**src/rtl/ser_bus_master_pkg.sv**
```systemverilog
// Shared constants and state encoding for the serial-to-bus bridge.
// Bus command codes mirror the legacy include.h definitions.
package ser_bus_master_pkg;

  localparam logic [3:0] MEM_IDLE = 4'd0;
  localparam logic [3:0] DMEM_LW  = 4'b0101;
  localparam logic [3:0] DMEM_SW  = 4'b1101;

  localparam logic [7:0] OP_WR   = 8'h57;
  localparam logic [7:0] OP_RD   = 8'h52;
  localparam logic [7:0] RSP_ACK = 8'h4B;
  localparam logic [7:0] RSP_ERR = 8'h3F;

  typedef enum logic [2:0] {
    ST_IDLE,
    ST_GET_ADDR,
    ST_GET_DATA,
    ST_BUS_REQ,
    ST_BUS_WAIT,
    ST_SEND,
    ST_ERR
  } state_e;

endpackage

```
**src/rtl/ser_bus_master_tx_seq.sv**
```systemverilog
// Response byte sequencer: emits up to four bytes MSB-first to the UART
// transmitter, ignoring txd_busy for a short guard window after each load.
module ser_tx_seq (
  input  logic        clk,
  input  logic        rst_n,
  input  logic        start_i,
  input  logic [31:0] word_i,
  input  logic [2:0]  cnt_i,
  input  logic        txd_busy_i,
  output logic [7:0]  tx_data_o,
  output logic        txd_ld_o,
  output logic        active_o
);

  logic [31:0] buf_q;
  logic [2:0]  cnt_q;
  logic [1:0]  guard_q;
  logic [7:0]  data_q;
  logic        ld_q;
  logic        can_load;

  // Guard covers the load cycle and the two after it, since busy may rise late.
  assign can_load = (cnt_q != 3'd0) && !txd_busy_i && (guard_q == 2'd0);

  always_ff @(posedge clk or negedge rst_n) begin
    if (!rst_n) begin
      buf_q   <= '0;
      cnt_q   <= '0;
      guard_q <= '0;
      data_q  <= '0;
      ld_q    <= 1'b0;
    end else begin
      ld_q <= 1'b0;
      if (guard_q != 2'd0) guard_q <= guard_q - 2'd1;
      if (start_i) begin
        buf_q <= word_i;
        cnt_q <= cnt_i;
      end else if (can_load) begin
        data_q  <= buf_q[31:24];
        ld_q    <= 1'b1;
        buf_q   <= {buf_q[23:0], 8'h00};
        cnt_q   <= cnt_q - 3'd1;
        guard_q <= 2'd3;
      end
    end
  end

  assign tx_data_o = data_q;
  assign txd_ld_o  = ld_q;
  assign active_o  = (cnt_q != 3'd0);

endmodule

```
**src/rtl/ser_bus_master.sv**
```systemverilog
// Serial-to-bus bridge: framed UART commands become single-word bus
// writes/reads, answered with an ack byte or the four read data bytes.
module ser_bus_master
  import ser_bus_master_pkg::*;
#(
  parameter int unsigned TIMEOUT = 100000,
  parameter int unsigned RD_LAT  = 1
) (
  input  logic        clk,
  input  logic        rst,
  input  logic [7:0]  rx_data,
  input  logic        rxd_rdy,
  output logic        rxd_ft,
  output logic [7:0]  tx_data,
  output logic        txd_ld,
  input  logic        txd_busy,
  output logic [31:0] bus_addr,
  output logic [31:0] bus_dout,
  output logic [3:0]  bus_mem_ctl,
  input  logic        bus_gnt,
  input  logic [31:0] bus_din,
  output logic        frame_err
);

  state_e      state_q;
  logic        is_rd_q;
  logic [1:0]  byte_cnt_q;
  logic [31:0] addr_q, addr_d;
  logic [31:0] data_q, data_d;
  logic [31:0] to_cnt_q;
  logic [1:0]  lat_cnt_q;
  logic        ft_q, ft_hold_q;
  logic        err_q;
  logic [31:0] bus_addr_q, bus_dout_q;
  logic [3:0]  ctl_q;
  logic        seq_start_q;
  logic [31:0] seq_word_q;
  logic [2:0]  seq_cnt_q;
  logic        tx_active;
  logic        take;

  // A byte is not sampled while rxd_ft is high nor in the cycle after,
  // because the UART's rdy may still be stale there.
  always_comb begin
    take = rxd_rdy && !ft_q && !ft_hold_q &&
           (state_q == ST_IDLE || state_q == ST_GET_ADDR || state_q == ST_GET_DATA);
    addr_d = addr_q;
    data_d = data_q;
    if (take && state_q == ST_GET_ADDR) addr_d = {addr_q[23:0], rx_data};
    if (take && state_q == ST_GET_DATA) data_d = {data_q[23:0], rx_data};
  end

  always_ff @(posedge clk or negedge rst) begin
    if (!rst) begin
      state_q     <= ST_IDLE;
      is_rd_q     <= 1'b0;
      byte_cnt_q  <= '0;
      addr_q      <= '0;
      data_q      <= '0;
      to_cnt_q    <= '0;
      lat_cnt_q   <= '0;
      ft_q        <= 1'b0;
      ft_hold_q   <= 1'b0;
      err_q       <= 1'b0;
      bus_addr_q  <= '0;
      bus_dout_q  <= '0;
      ctl_q       <= MEM_IDLE;
      seq_start_q <= 1'b0;
      seq_word_q  <= '0;
      seq_cnt_q   <= '0;
    end else begin
      ft_q        <= 1'b0;
      ft_hold_q   <= ft_q;
      err_q       <= 1'b0;
      seq_start_q <= 1'b0;
      addr_q      <= addr_d;
      data_q      <= data_d;
      unique case (state_q)
        ST_IDLE: begin
          if (take) begin
            ft_q       <= 1'b1;
            byte_cnt_q <= '0;
            to_cnt_q   <= '0;
            if (rx_data == OP_WR || rx_data == OP_RD) begin
              is_rd_q <= (rx_data == OP_RD);
              state_q <= ST_GET_ADDR;
            end else begin
              err_q   <= 1'b1;
              state_q <= ST_ERR;
            end
          end
        end
        ST_GET_ADDR, ST_GET_DATA: begin
          if (take) begin
            ft_q       <= 1'b1;
            to_cnt_q   <= '0;
            byte_cnt_q <= byte_cnt_q + 2'd1;
            if (byte_cnt_q == 2'd3) begin
              if (state_q == ST_GET_ADDR && !is_rd_q) begin
                state_q <= ST_GET_DATA;
              end else begin
                state_q    <= ST_BUS_REQ;
                bus_addr_q <= addr_d;
                bus_dout_q <= data_d;
                ctl_q      <= is_rd_q ? DMEM_LW : DMEM_SW;
              end
            end
          end else if (to_cnt_q == 32'(TIMEOUT - 1)) begin
            state_q  <= ST_IDLE;
            err_q    <= 1'b1;
            to_cnt_q <= '0;
          end else begin
            to_cnt_q <= to_cnt_q + 32'd1;
          end
        end
        ST_BUS_REQ: begin
          if (bus_gnt) begin
            ctl_q <= MEM_IDLE;
            if (is_rd_q) begin
              lat_cnt_q <= 2'd1;
              state_q   <= ST_BUS_WAIT;
            end else begin
              seq_start_q <= 1'b1;
              seq_word_q  <= {RSP_ACK, 24'h0};
              seq_cnt_q   <= 3'd1;
              state_q     <= ST_SEND;
            end
          end
        end
        ST_BUS_WAIT: begin
          if (lat_cnt_q == 2'(RD_LAT)) begin
            seq_start_q <= 1'b1;
            seq_word_q  <= bus_din;
            seq_cnt_q   <= 3'd4;
            state_q     <= ST_SEND;
          end else begin
            lat_cnt_q <= lat_cnt_q + 2'd1;
          end
        end
        ST_SEND: begin
          if (!seq_start_q && !tx_active) state_q <= ST_IDLE;
        end
        ST_ERR: begin
          seq_start_q <= 1'b1;
          seq_word_q  <= {RSP_ERR, 24'h0};
          seq_cnt_q   <= 3'd1;
          state_q     <= ST_SEND;
        end
        default: state_q <= ST_IDLE;
      endcase
    end
  end

  ser_tx_seq u_tx_seq (
    .clk        (clk),
    .rst_n      (rst),
    .start_i    (seq_start_q),
    .word_i     (seq_word_q),
    .cnt_i      (seq_cnt_q),
    .txd_busy_i (txd_busy),
    .tx_data_o  (tx_data),
    .txd_ld_o   (txd_ld),
    .active_o   (tx_active)
  );

  assign rxd_ft      = ft_q;
  assign frame_err   = err_q;
  assign bus_addr    = bus_addr_q;
  assign bus_dout    = bus_dout_q;
  assign bus_mem_ctl = ctl_q;

endmodule

```
**config.mk**
```make
export PLATFORM = ihp-sg13g2
export DESIGN_NAME = ser_bus_master
export DESIGN_NICKNAME = d
export VERILOG_FILES = /design/src/rtl/ser_bus_master_pkg.sv /design/src/rtl/ser_bus_master_tx_seq.sv /design/src/rtl/ser_bus_master.sv
export SDC_FILE = /design/constraint.sdc
export NUM_CORES = 1
export LEC_CHECK = 0
export ABC_AREA = 1
export BUFFER_PORTS_ARGS = -buffer_cell sg13g2_buf_2
export CAP_MARGIN = 20
export CELL_PAD_IN_SITES_DETAIL_PLACEMENT = 1
export CELL_PAD_IN_SITES_GLOBAL_PLACEMENT = 1
export CORE_MARGIN = 35
export CORE_UTILIZATION = 48
export DETAILED_ROUTE_END_ITERATION = 8
export PLACE_DENSITY_LB_ADDON = 0.1
export SETUP_SLACK_MARGIN = 0.15
export SLEW_MARGIN = 20
export SYNTH_ARGS = -nofsm -noshare
export SYNTH_HDL_FRONTEND = slang
export SYNTH_SLANG_ARGS = --single-unit
```
**constraint.sdc**
```tcl
create_clock -name clk -period 2 [get_ports clk]
set_input_delay 0.2 -clock clk [delete_from_list [all_inputs] [get_ports clk]]
set_output_delay 0.2 -clock clk [all_outputs]
set_load 0.02 [all_outputs]
```
==> metrics.txt, run 1 <==
Ports 124; Final WS setup 0.313 ns; Routed WL 36800 um; Mapped Cells 940; hold path start bus_din[23]; Synth warnings 1; Least-Margin Pin Slew 0.418 ns; FP Rows 51; cts bufs inserted 41; class of the worst hold path primary input to flip-flop; drt wl/cell 31.4 um; initial antenna violation count 0; Tap Count 0; dpl cells 1129; clock skew 0.00690 ns; Starting Density 0.496; DRT Pass-1 Iters 5; Initial DRC Count 201; post-route ant nets 0; post-synthesis sequential area ratio 0.655; RSZ-0062 raised after global routing true; vias in the first global route 8006; CP Launch Point to_cnt_q[1]$_DFFE_PN0P_; hpwl dp 28500 um; global-route wire length before repair 56800 um; Top FF cell, synth dfrbpq_1; Req. time, crit path 2.17 ns; status complete, no violations; Critical Path End Type flip-flop; worst r2r src to_cnt_q[1]$_DFFE_PN0P_; Final Hold Viols 0; via/cell ratio 6.09; Placed Area 0.0207 sq mm; Tcrit/Tclk final 0.843; Cell Pwr Density 729 mW/mm^2; CTS max path bufs 3; Post-Syn Nets 985; CP max stage cell nand4_1; Synth top area share 0.655; count leader, synth dfrbpq_1; final std cells w/o fill 1173; CP arrival 1.86 ns; critical path launch point type flip-flop; Synth Cell Area 0.0190 sq mm; CP max FO 4; Worst-path clk slew 0.02 ns; synth cell count leaders dfrbpq_1, nand2_1, mux2_1; gr usage total 0.0657; Clock Tree Root buf_8; Pins Over Slew Limit 0; Final setup viols 0; #FFs+latches synth 254; setup TNS 0 ns; Core Area 0.0383 sq mm; cell taking the most area after synthesis dfrbpq_1; DR vias 7138; max-cap violation count 0; final net count 1219; largest net degree at the start of global routing 9; top cells by area, synth dfrbpq_1, mux2_1, nand2_1, o21ai_1, inv_1; crit-path max cell delay 0.20 ns; crit path cell chain nand2_1, nor2_2, nand2_1, nor3_1, nand4_1, nor3_2, nand4_1, nor3_2, nand2_2, nand2b_1, nor2b_2; CTS sink count 254; Ant. Diodes 0; Finished Cell Area 0.0224 sq mm; f_max 593 MHz; min Tclk post-route 1.69 ns; pre-CTS WS 0.217 ns; total chip power 16.3 mW; layout overhead on the synthesized area 17.7%; chip width 269 um; Skew-Pair Late Insertion Delay 0.29 ns; share of layout cells above drive strength 1 0.168; Worst VDD drop 11.4 mV; Max-slew headroom 0.833; syn_area_per_cell 20.2 sq um; leak pwr 1040 nW; DR DRC count 0; distinct cell type count after synthesis 25; global placement routability congestion 0.498; Die Y-Extent 269 um; CTS tree done; grt total ovfl 0; Crit Path Class flip-flop to flip-flop; # port buffers 122; H-tree levels 3; max-fanout violation count 0; die area 0.0724 sq mm
[power by group]
| group | total [mW] | internal [mW] | switching [mW] |
|---|---|---|---|
| combinational | 2.91 | 1.12 | 1.78 |
| sequential | 9.32 | 8.89 | 0.437 |
| clock | 4.07 | 2.65 | 1.42 |
| total | 16.3 | 12.7 | 3.64 |
[worst max-delay path, delay by kind of cell (launching register included)]
kind	cells	cell delay (ns)
DFF	1	0.19
and+or+nand+nor	11	1.38
[logic make-up after synthesis]
logic type | Yosys count | share of synthesized area
AOI/OAI and AO/OA | 134 | 0.0661
other | 1 | 0.000382
buffers and inverters | 146 | 0.0471
DFF | 254 | 0.655
and+or+nand+nor | 291 | 0.123
muxes | 114 | 0.109
[layout by cell type (no fill, tap or decap), types with 25 or more instances in the layout]
cell type and n:
o21ai_1 90, buf_2 133, buf_1 91, nor3_1 26, nor2_1 56, dfrbpq_1 254, buf_16 32, inv_1 104
nand3_1 25, nand2_1 143, mux2_1 114
[path summary, 6_finish.rpt]
path | endpoint | slack, ns | depth (start not counted)
worst max-delay path | to_cnt_q[31]$_DFFE_PN0P_ | 0.31 | 11
worst min-delay path | seq_word_q[23]$_DFFE_PN0P_ | 0.07 | 3
worst max register to register | to_cnt_q[31]$_DFFE_PN0P_ | 0.31 | 11
worst min register to register | ft_hold_q$_DFF_PN0_ | 0.23 | 0
max in group asynchronous | bus_dout[21]$_DFFE_PN0P_ | 1.11 | 4
min in group asynchronous | to_cnt_q[3]$_DFFE_PN0P_ | 0.19 | 1
[layout make-up]
class	count	area, sq um
multi-input combinational	539	5680
sequential	254	12400
clock inverter	1	7.26
inverter	106	581
fill	2288	15900
clock buffer	41	1660
tie	1	7.26
timing repair buffer	231	1990
[flip-flops by register name, indices dropped and copies added (netlist names)]
name,cells
ft_hold_q,1
data_q,32
byte_cnt_q,2
bus_addr,32
seq_word_q,32
u_tx_seq.cnt_q,3
lat_cnt_q,2
to_cnt_q,32
u_tx_seq.buf_q,32
state_q,3
rxd_ft,1
frame_err,1
seq_start_q,1
u_tx_seq.tx_data_o,8
u_tx_seq.txd_ld_o,1
seq_cnt_q,2
addr_q,32
bus_dout,32
u_tx_seq.guard_q,2
is_rd_q,1
bus_mem_ctl,2
[through the flow]
step / hold WS (ns) / utilization
finish: 0.0741 / 0.584
global route: 0.0496 / 0.584
CTS: 0.0514 / 0.583
detailed placement: 0.217 / 0.539
global placement: 0.214 / 0.539
floorplan: 0.258 / -
[metal layers]
metal | track usage | routed length [um] | vias up
Metal5 | 0 | 0 | -
Metal4 | 0 | 125 | 0
Metal3 | 0.104 | 15500 | 26
Metal2 | 0.165 | 21200 | 3316
Metal1 | - | - | 3796
[timing repair]
action	CTS	global route
hold buffers	0	0
gates resized for setup	0	5
endpoints found under the setup margin	0	31
setup buffers	0	2
Power figures use the tool's default switching activity.
==> inputs of run 2 (changes only) <==
Settings changed: CORE_UTILIZATION 48 to 43.
Clock period 2 ns to 1.4 ns, I/O delays scaled along.
==> metrics.txt, run 2 (synthesis gave the netlist of run 1 again) <==
Starting Density 0.444 (-0.0522); H-tree levels 3 (unchanged); critical path buffer and inverter count 7 (+7); DRT Pass-1 Iters 4 (-1); gr usage total 0.0654 (-0.000357); power share of the clock group 0.233 (-0.017); CTS tree done; CP max stage cell dfrbpq_2; hold path start bus_din[8]; crit path cell chain nor3_2, nand3_1, buf_1, buf_2, buf_8, inv_8, nand3_1, buf_8, buf_16, buf_16, mux2_1, mux2_1; Cell Pwr Density 966 mW/mm^2 (+33%); Tcrit/Tclk final 1.10 (+0.256); Worst-path clk slew 0.03 ns (about the same); CP Launch Point rxd_ft$_DFF_PN0_; Tap Count 0 (unchanged); global placement routability congestion 0.516 (+3.5%); Final Hold Viols 0 (unchanged); failing checks negative setup slack; Reg power frac 0.533 (-0.039); Skew-Pair Late Insertion Delay 0.30 ns (about the same); CP arrival 1.72 ns (-0.14 ns); Max-slew headroom 0.867 (+0.0335); Finished Cell Area 0.0260 sq mm (+16%); commonest non-fill, non-tap cell in the layout dfrbpq_1; most frequent cells in the layout dfrbpq_1, buf_2, buf_1, mux2_1; Comb pwr share 0.234 (+0.056); clock skew 0.00748 ns (+0.000575 ns); drt wl/cell 30.5 um (-2.9%); cts bufs inserted 41 (unchanged); initial antenna violation count 0 (unchanged); Initial DRC Count 289 (+44%); f_max 650 MHz (+9.6%); CTS sink count 254 (unchanged); Die Y-Extent 280 um (+4.2%); # fillers 2492 (+8.9%); class of the worst hold path primary input to flip-flop; Least-Margin Pin Slew 0.334 ns (-0.0841 ns); largest net degree at the start of global routing 9 (unchanged); final std cells w/o fill 1345 (+15%); crit-path max cell delay 0.18 ns (-0.02 ns); CTS max path bufs 3 (unchanged); leak pwr 1150 nW (+10%); vias in the first global route 8570 (+7.0%); Pins Over Slew Limit 0 (unchanged); P_int 19.4 mW (+53%); FP Rows 54 (+5.9%); # port buffers 122 (unchanged); Placed Area 0.0215 sq mm (+4.1%); Switch Pwr 5.75 mW (+58%); Critical Path End Type flip-flop; layout overhead on the synthesized area 36.9%; min Tclk post-route 1.54 ns (-0.147 ns); RSZ-0062 raised after global routing true; max-cap violation count 0 (unchanged); pre-CTS WS -0.117 ns (-0.334 ns); Worst VDD drop 10.6 mV (-6.8%); global-route wire length before repair 60200 um (+6.0%); grt total ovfl 0 (unchanged); hpwl dp 29700 um (+4.1%); chip width 280 um (+4.2%); DR vias 7800 (+9.3%); Fin Hold WS 0.0221 ns (-0.0521 ns); Final WS setup -0.139 ns (-0.453 ns); Switching Share 0.229 (+0.00575); max-fanout violation count 0 (unchanged); worst r2r src rxd_ft$_DFF_PN0_; DR DRC count 0 (unchanged); dpl cells 1211 (+7.3%); Clock Tree Root buf_8; status complete, but fails checks; via/cell ratio 5.80 (-4.7%); family with the most delay on the worst path buffers and inverters; share of layout cells above drive strength 1 0.312 (+0.144); Core Area 0.0428 sq mm (+12%); Ports 124 (unchanged); die area 0.0785 sq mm (+8.5%); Routed WL 41000 um (+11%); final net count 1391 (+14%); Crit Path Class flip-flop to flip-flop; total chip power 25.1 mW (+54%); Req. time, crit path 1.58 ns (-0.59 ns); Final setup viols 101 (+101); CP max FO 8 (+4); Ant. Diodes 0 (unchanged); post-route ant nets 0 (unchanged); critical path launch point type flip-flop
[run 2: repair_timing]
| action | in CTS | in global routing |
|---|---|---|
| hold endpoints to repair | 13 | 5 |
| setup buffers | 38 | 36 |
| pin swaps | 27 | 24 |
| setup endpoints to repair | 179 | 237 |
| resized for setup | 125 | 166 |
| hold buffers | 13 | 5 |
[run 2: cell type report]
| cell class | instances | area, sq um | area share |
|---|---|---|---|
| Clock inverter | 1 | 7.26 | 0.000279 |
| Inverter | 106 | 628 | 0.0241 |
| Timing Repair Buffer | 403 | 5090 | 0.196 |
| Multi-Input combinational cell | 539 | 6170 | 0.237 |
| Clock buffer | 41 | 1660 | 0.0639 |
| Sequential cell | 254 | 12500 | 0.479 |
| Tie cell | 1 | 7.26 | 0.000279 |
[run 2: metrics by stage]
| step | utilization | TNS, ns |
|---|---|---|
| finish | 0.608 | -6.41 |
| global route | 0.608 | -19.16 |
| CTS | 0.574 | -0.816 |
| detailed placement | 0.503 | -0.636 |
| global placement | 0.503 | -0.144 |
| floorplan | - | -0.366 |
[run 2: worst paths after layout]
check                                                      to  slack [ns]  cells after the start
max in group asynchronous             bus_addr[7]$_DFFE_PN0P_        0.71                      4
worst min register to register  u_tx_seq.buf_q[1]$_DFFE_PN0P_        0.29                      2
worst max-delay path                 bus_dout[13]$_DFFE_PN0P_       -0.14                     12
worst max register to register       bus_dout[13]$_DFFE_PN0P_       -0.14                     12
min in group asynchronous            to_cnt_q[27]$_DFFE_PN0P_        0.23                      2
worst min-delay path                seq_word_q[8]$_DFFE_PN0P_        0.02                      3
[run 2: power by group through the flow]
stage | logic (mW) | clock network [mW] | registers, mW
after detailed placement | 4.45 | 0 | 13.5
final | 5.88 | 5.85 | 13.4
after global routing | 6.48 | 6.16 | 13.6
after global placement | 4.36 | 0 | 13.4
after CTS | 4.93 | 5.91 | 13.4
after floorplan | 2.35 | 0 | 13.5
[run 2: worst min-delay path: cells and delay by family]
kind	cells	cell delay [ns]
AO/OA/AOI/OAI	1	0.04
AND/OR/NAND/NOR	1	0.04
buffers and inverters	1	0.06
[run 2: per-layer routing]
| layer | vias to the layer above | track usage | routed length, um |
|---|---|---|---|
| Metal1 | 4140 | - | - |
| Metal2 | 3601 | 0.163 | 23100 |
| Metal3 | 57 | 0.104 | 17500 |
| Metal4 | 2 | 0 | 350 |
| Metal5 | - | 0 | 7 |
==> inputs of run 3 (changes only) <==
Settings changed: SYNTH_HIERARCHICAL from default to 1.
==> metrics.txt, run 3 <==
clock skew 0.00860 ns (+0.00112 ns); global placement routability congestion 0.507 (-1.6%); max-fanout violation count 0 (unchanged); failing checks negative setup slack; Synth Cell Area 0.0199 sq mm (+4.6%); Pins Over Slew Limit 0 (unchanged); Cell Pwr Density 1110 mW/mm^2 (+15%); # fillers 2730 (+9.6%); post-route ant nets 0 (unchanged); cts bufs inserted 41 (unchanged); DRT Pass-1 Iters 4 (unchanged); Initial DRC Count 322 (+11%); f_max 679 MHz (+4.6%); Tap Count 0 (unchanged); status complete, but fails checks; Crit Path Class flip-flop to flip-flop; GRT Metal3 Usage 0.109 (+0.00481); CP arrival 1.64 ns (-0.08 ns); post-synthesis sequential area ratio 0.626 (-0.0286); min Tclk post-route 1.47 ns (-0.0675 ns); class of the worst hold path primary input to flip-flop; synth cell count leaders dfrbpq_1, nand2_1, mux2_1; CTS sink count 254 (unchanged); Core Area 0.0454 sq mm (+6.1%); Tcrit/Tclk final 1.05 (-0.0482); Least-Margin Pin Slew 0.258 ns (-0.0764 ns); Req. time, crit path 1.57 ns (about the same); Worst VDD drop 17.6 mV (+65%); Final setup viols 12 (-88%); critical path launch point type flip-flop; pre-CTS WS -0.0576 ns (+0.0593 ns); via/cell ratio 5.76 (-0.65%); commonest non-fill, non-tap cell in the layout dfrbpq_1; Placed Area 0.0223 sq mm (+3.5%); syn_area_per_cell 19.5 sq um (-3.6%); hpwl dp 30600 um (+3.1%); Skew-Pair Late Insertion Delay 0.29 ns (about the same); Max-slew headroom 0.897 (+0.0305); leak pwr 1270 nW (+9.8%); vias in the first global route 9150 (+6.8%); Ports 124 (unchanged); # port buffers 122 (unchanged); Die Y-Extent 285 um (+1.7%); Finished Cell Area 0.0266 sq mm (+2.0%); Final WS setup -0.0718 ns (+0.0675 ns); global-route wire length before repair 63100 um (+4.7%); die area 0.0812 sq mm (+3.4%); #FFs+latches synth 254 (unchanged); Synth warnings 4 (+3); count leader, synth dfrbpq_1; DR DRC count 0 (unchanged); max-cap violation count 0 (unchanged); gr usage total 0.0654 (about the same); Top FF cell, synth dfrbpq_1; Routed WL 42900 um (+4.8%); H-tree levels 3 (unchanged); cell taking the most area after synthesis dfrbpq_1; Final Hold Viols 0 (unchanged); most frequent cells in the layout dfrbpq_1, buf_1, buf_2, nand2_1, mux2_1; top cells by area, synth dfrbpq_1, mux2_1, nand2_1, o21ai_1, inv_1; DR vias 8343 (+7.0%); CTS tree done; drt wl/cell 29.7 um (-2.6%); largest net degree at the start of global routing 9 (unchanged); GR Util Metal2 0.157 (-0.00600); Metal4 usage 0.0000523 (+0.0000523); distinct cell type count after synthesis 29 (+16%); GRT Max-Usage Layer Metal2; initial antenna violation count 0 (unchanged); Critical Path End Type flip-flop; grt total ovfl 0 (unchanged); Starting Density 0.438 (-0.00633); Synth top area share 0.626 (-0.0286); Mapped Cells 1020 (+8.5%); Worst-path clk slew 0.03 ns (about the same); Clock Tree Root buf_8; FP Rows 56 (+3.7%); CP max FO 2 (-6); final net count 1494 (+7.4%); chip width 285 um (+1.7%); CTS max path bufs 3 (unchanged); Ant. Diodes 0 (unchanged); layout overhead on the synthesized area 33.6%; RSZ-0062 raised after global routing true; final core utilization 0.585 (-0.0232); share of layout cells above drive strength 1 0.291 (-0.0215)
run 3: cell count changes in the layout (fill, tap and decap cells not counted), moves of 11 or more:
cell and change:
nand2_2 -16, nor2_1 -14, a22oi_1 -16, nand2_1 +34, nor2_2 +12, nand2b_2 +16
buf_1 +40, a21oi_1 +19, buf_16 -11, nand3_1 +23, nor2b_1 +24
run 3: report_power, final:
part	switching, mW	internal (mW)	total [mW]
logic	4.28	4.83	9.11
registers	0.927	13.6	14.6
clock network	2.12	3.79	5.91
run 3: per-stage QoR:
step / total power [mW] / hold slack [ns] / cells / setup TNS, ns
2_1_floorplan: 19.2 / 0.237 / 1021 / 0
3_3_place_gp: 21.8 / 0.276 / 1282 / 0
3_5_place_dp: 22.0 / 0.279 / 1282 / -0.156
4_1_cts: 28.8 / 0.000575 / 1401 / -0.0500
5_1_grt: 31.0 / 0.00254 / 1448 / -5.36
6_report: 29.6 / 0.0223 / 1448 / -0.344
run 3: cell type report:
class,count,area (sq um),share of cell area
multi-input cells,615,6870,0.259
inverters,103,599,0.0226
tie cells,2,14.5,0.000547
clock inverters,1,7.26,0.000273
clock buffers,41,1660,0.0627
flip-flops and latches,254,12500,0.469
repair buffers,432,4930,0.186
run 3: final timing paths:
path	start	end	slack, ns	depth (start not counted)
setup / recovery	to_cnt_q[3]$_DFFE_PN0P_	to_cnt_q[14]$_DFFE_PN0P_	-0.07	13
hold / removal	bus_din[21]	seq_word_q[21]$_DFFE_PN0P_	0.02	3
setup reg to reg	to_cnt_q[3]$_DFFE_PN0P_	to_cnt_q[14]$_DFFE_PN0P_	-0.07	13
hold reg to reg	u_tx_seq/buf_q[31]$_DFFE_PN0P_	u_tx_seq/tx_data_o[7]$_DFFE_PN0P_	0.28	2
max in group asynchronous	rst	bus_dout[12]$_DFFE_PN0P_	0.72	4
min in group asynchronous	rst	u_tx_seq/buf_q[13]$_DFFE_PN0P_	0.16	1
run 3: kinds of logic after synthesis:
group,after synthesis,share of synthesized area
AOI/OAI and AO/OA,126,0.0582
DFF,254,0.626
buffers and inverters,150,0.0503
xor gates and xnor gates,1,0.000730
other,1,0.000365
and+or+nand+nor,379,0.165
muxes,109,0.0995
run 3: metal layers:
layer   vias to the layer above  wire [um]  share of wire
Metal5                        -         41        0.00095
Metal3                       78      19100           0.44
Metal1                     4427          -              -
Metal2                     3836      23200           0.54
Metal4                        2        637          0.015
run 3: what timing repair did:
| action | in CTS | in global routing |
|---|---|---|
| hold buffers | 19 | 3 |
| setup buffers | 58 | 44 |
| hold endpoints to repair | 19 | 3 |
| gates resized for setup | 119 | 111 |
| endpoints found under the setup margin | 129 | 193 |
| pin swaps | 37 | 60 |
run 3: worst max-delay path: stages (launching register included):
cell	delay [ns]
dfrbpq_2	0.19
nand2_2	0.06
nor3_2	0.10
buf_1	0.08
buf_2	0.07
nand3_1	0.08
nor2b_1	0.13
nand2_2	0.09
nor2b_2	0.07
nand3_1	0.16
nor4_2	0.12
buf_2	0.12
nor2_2	0.03
nor2_1	0.05
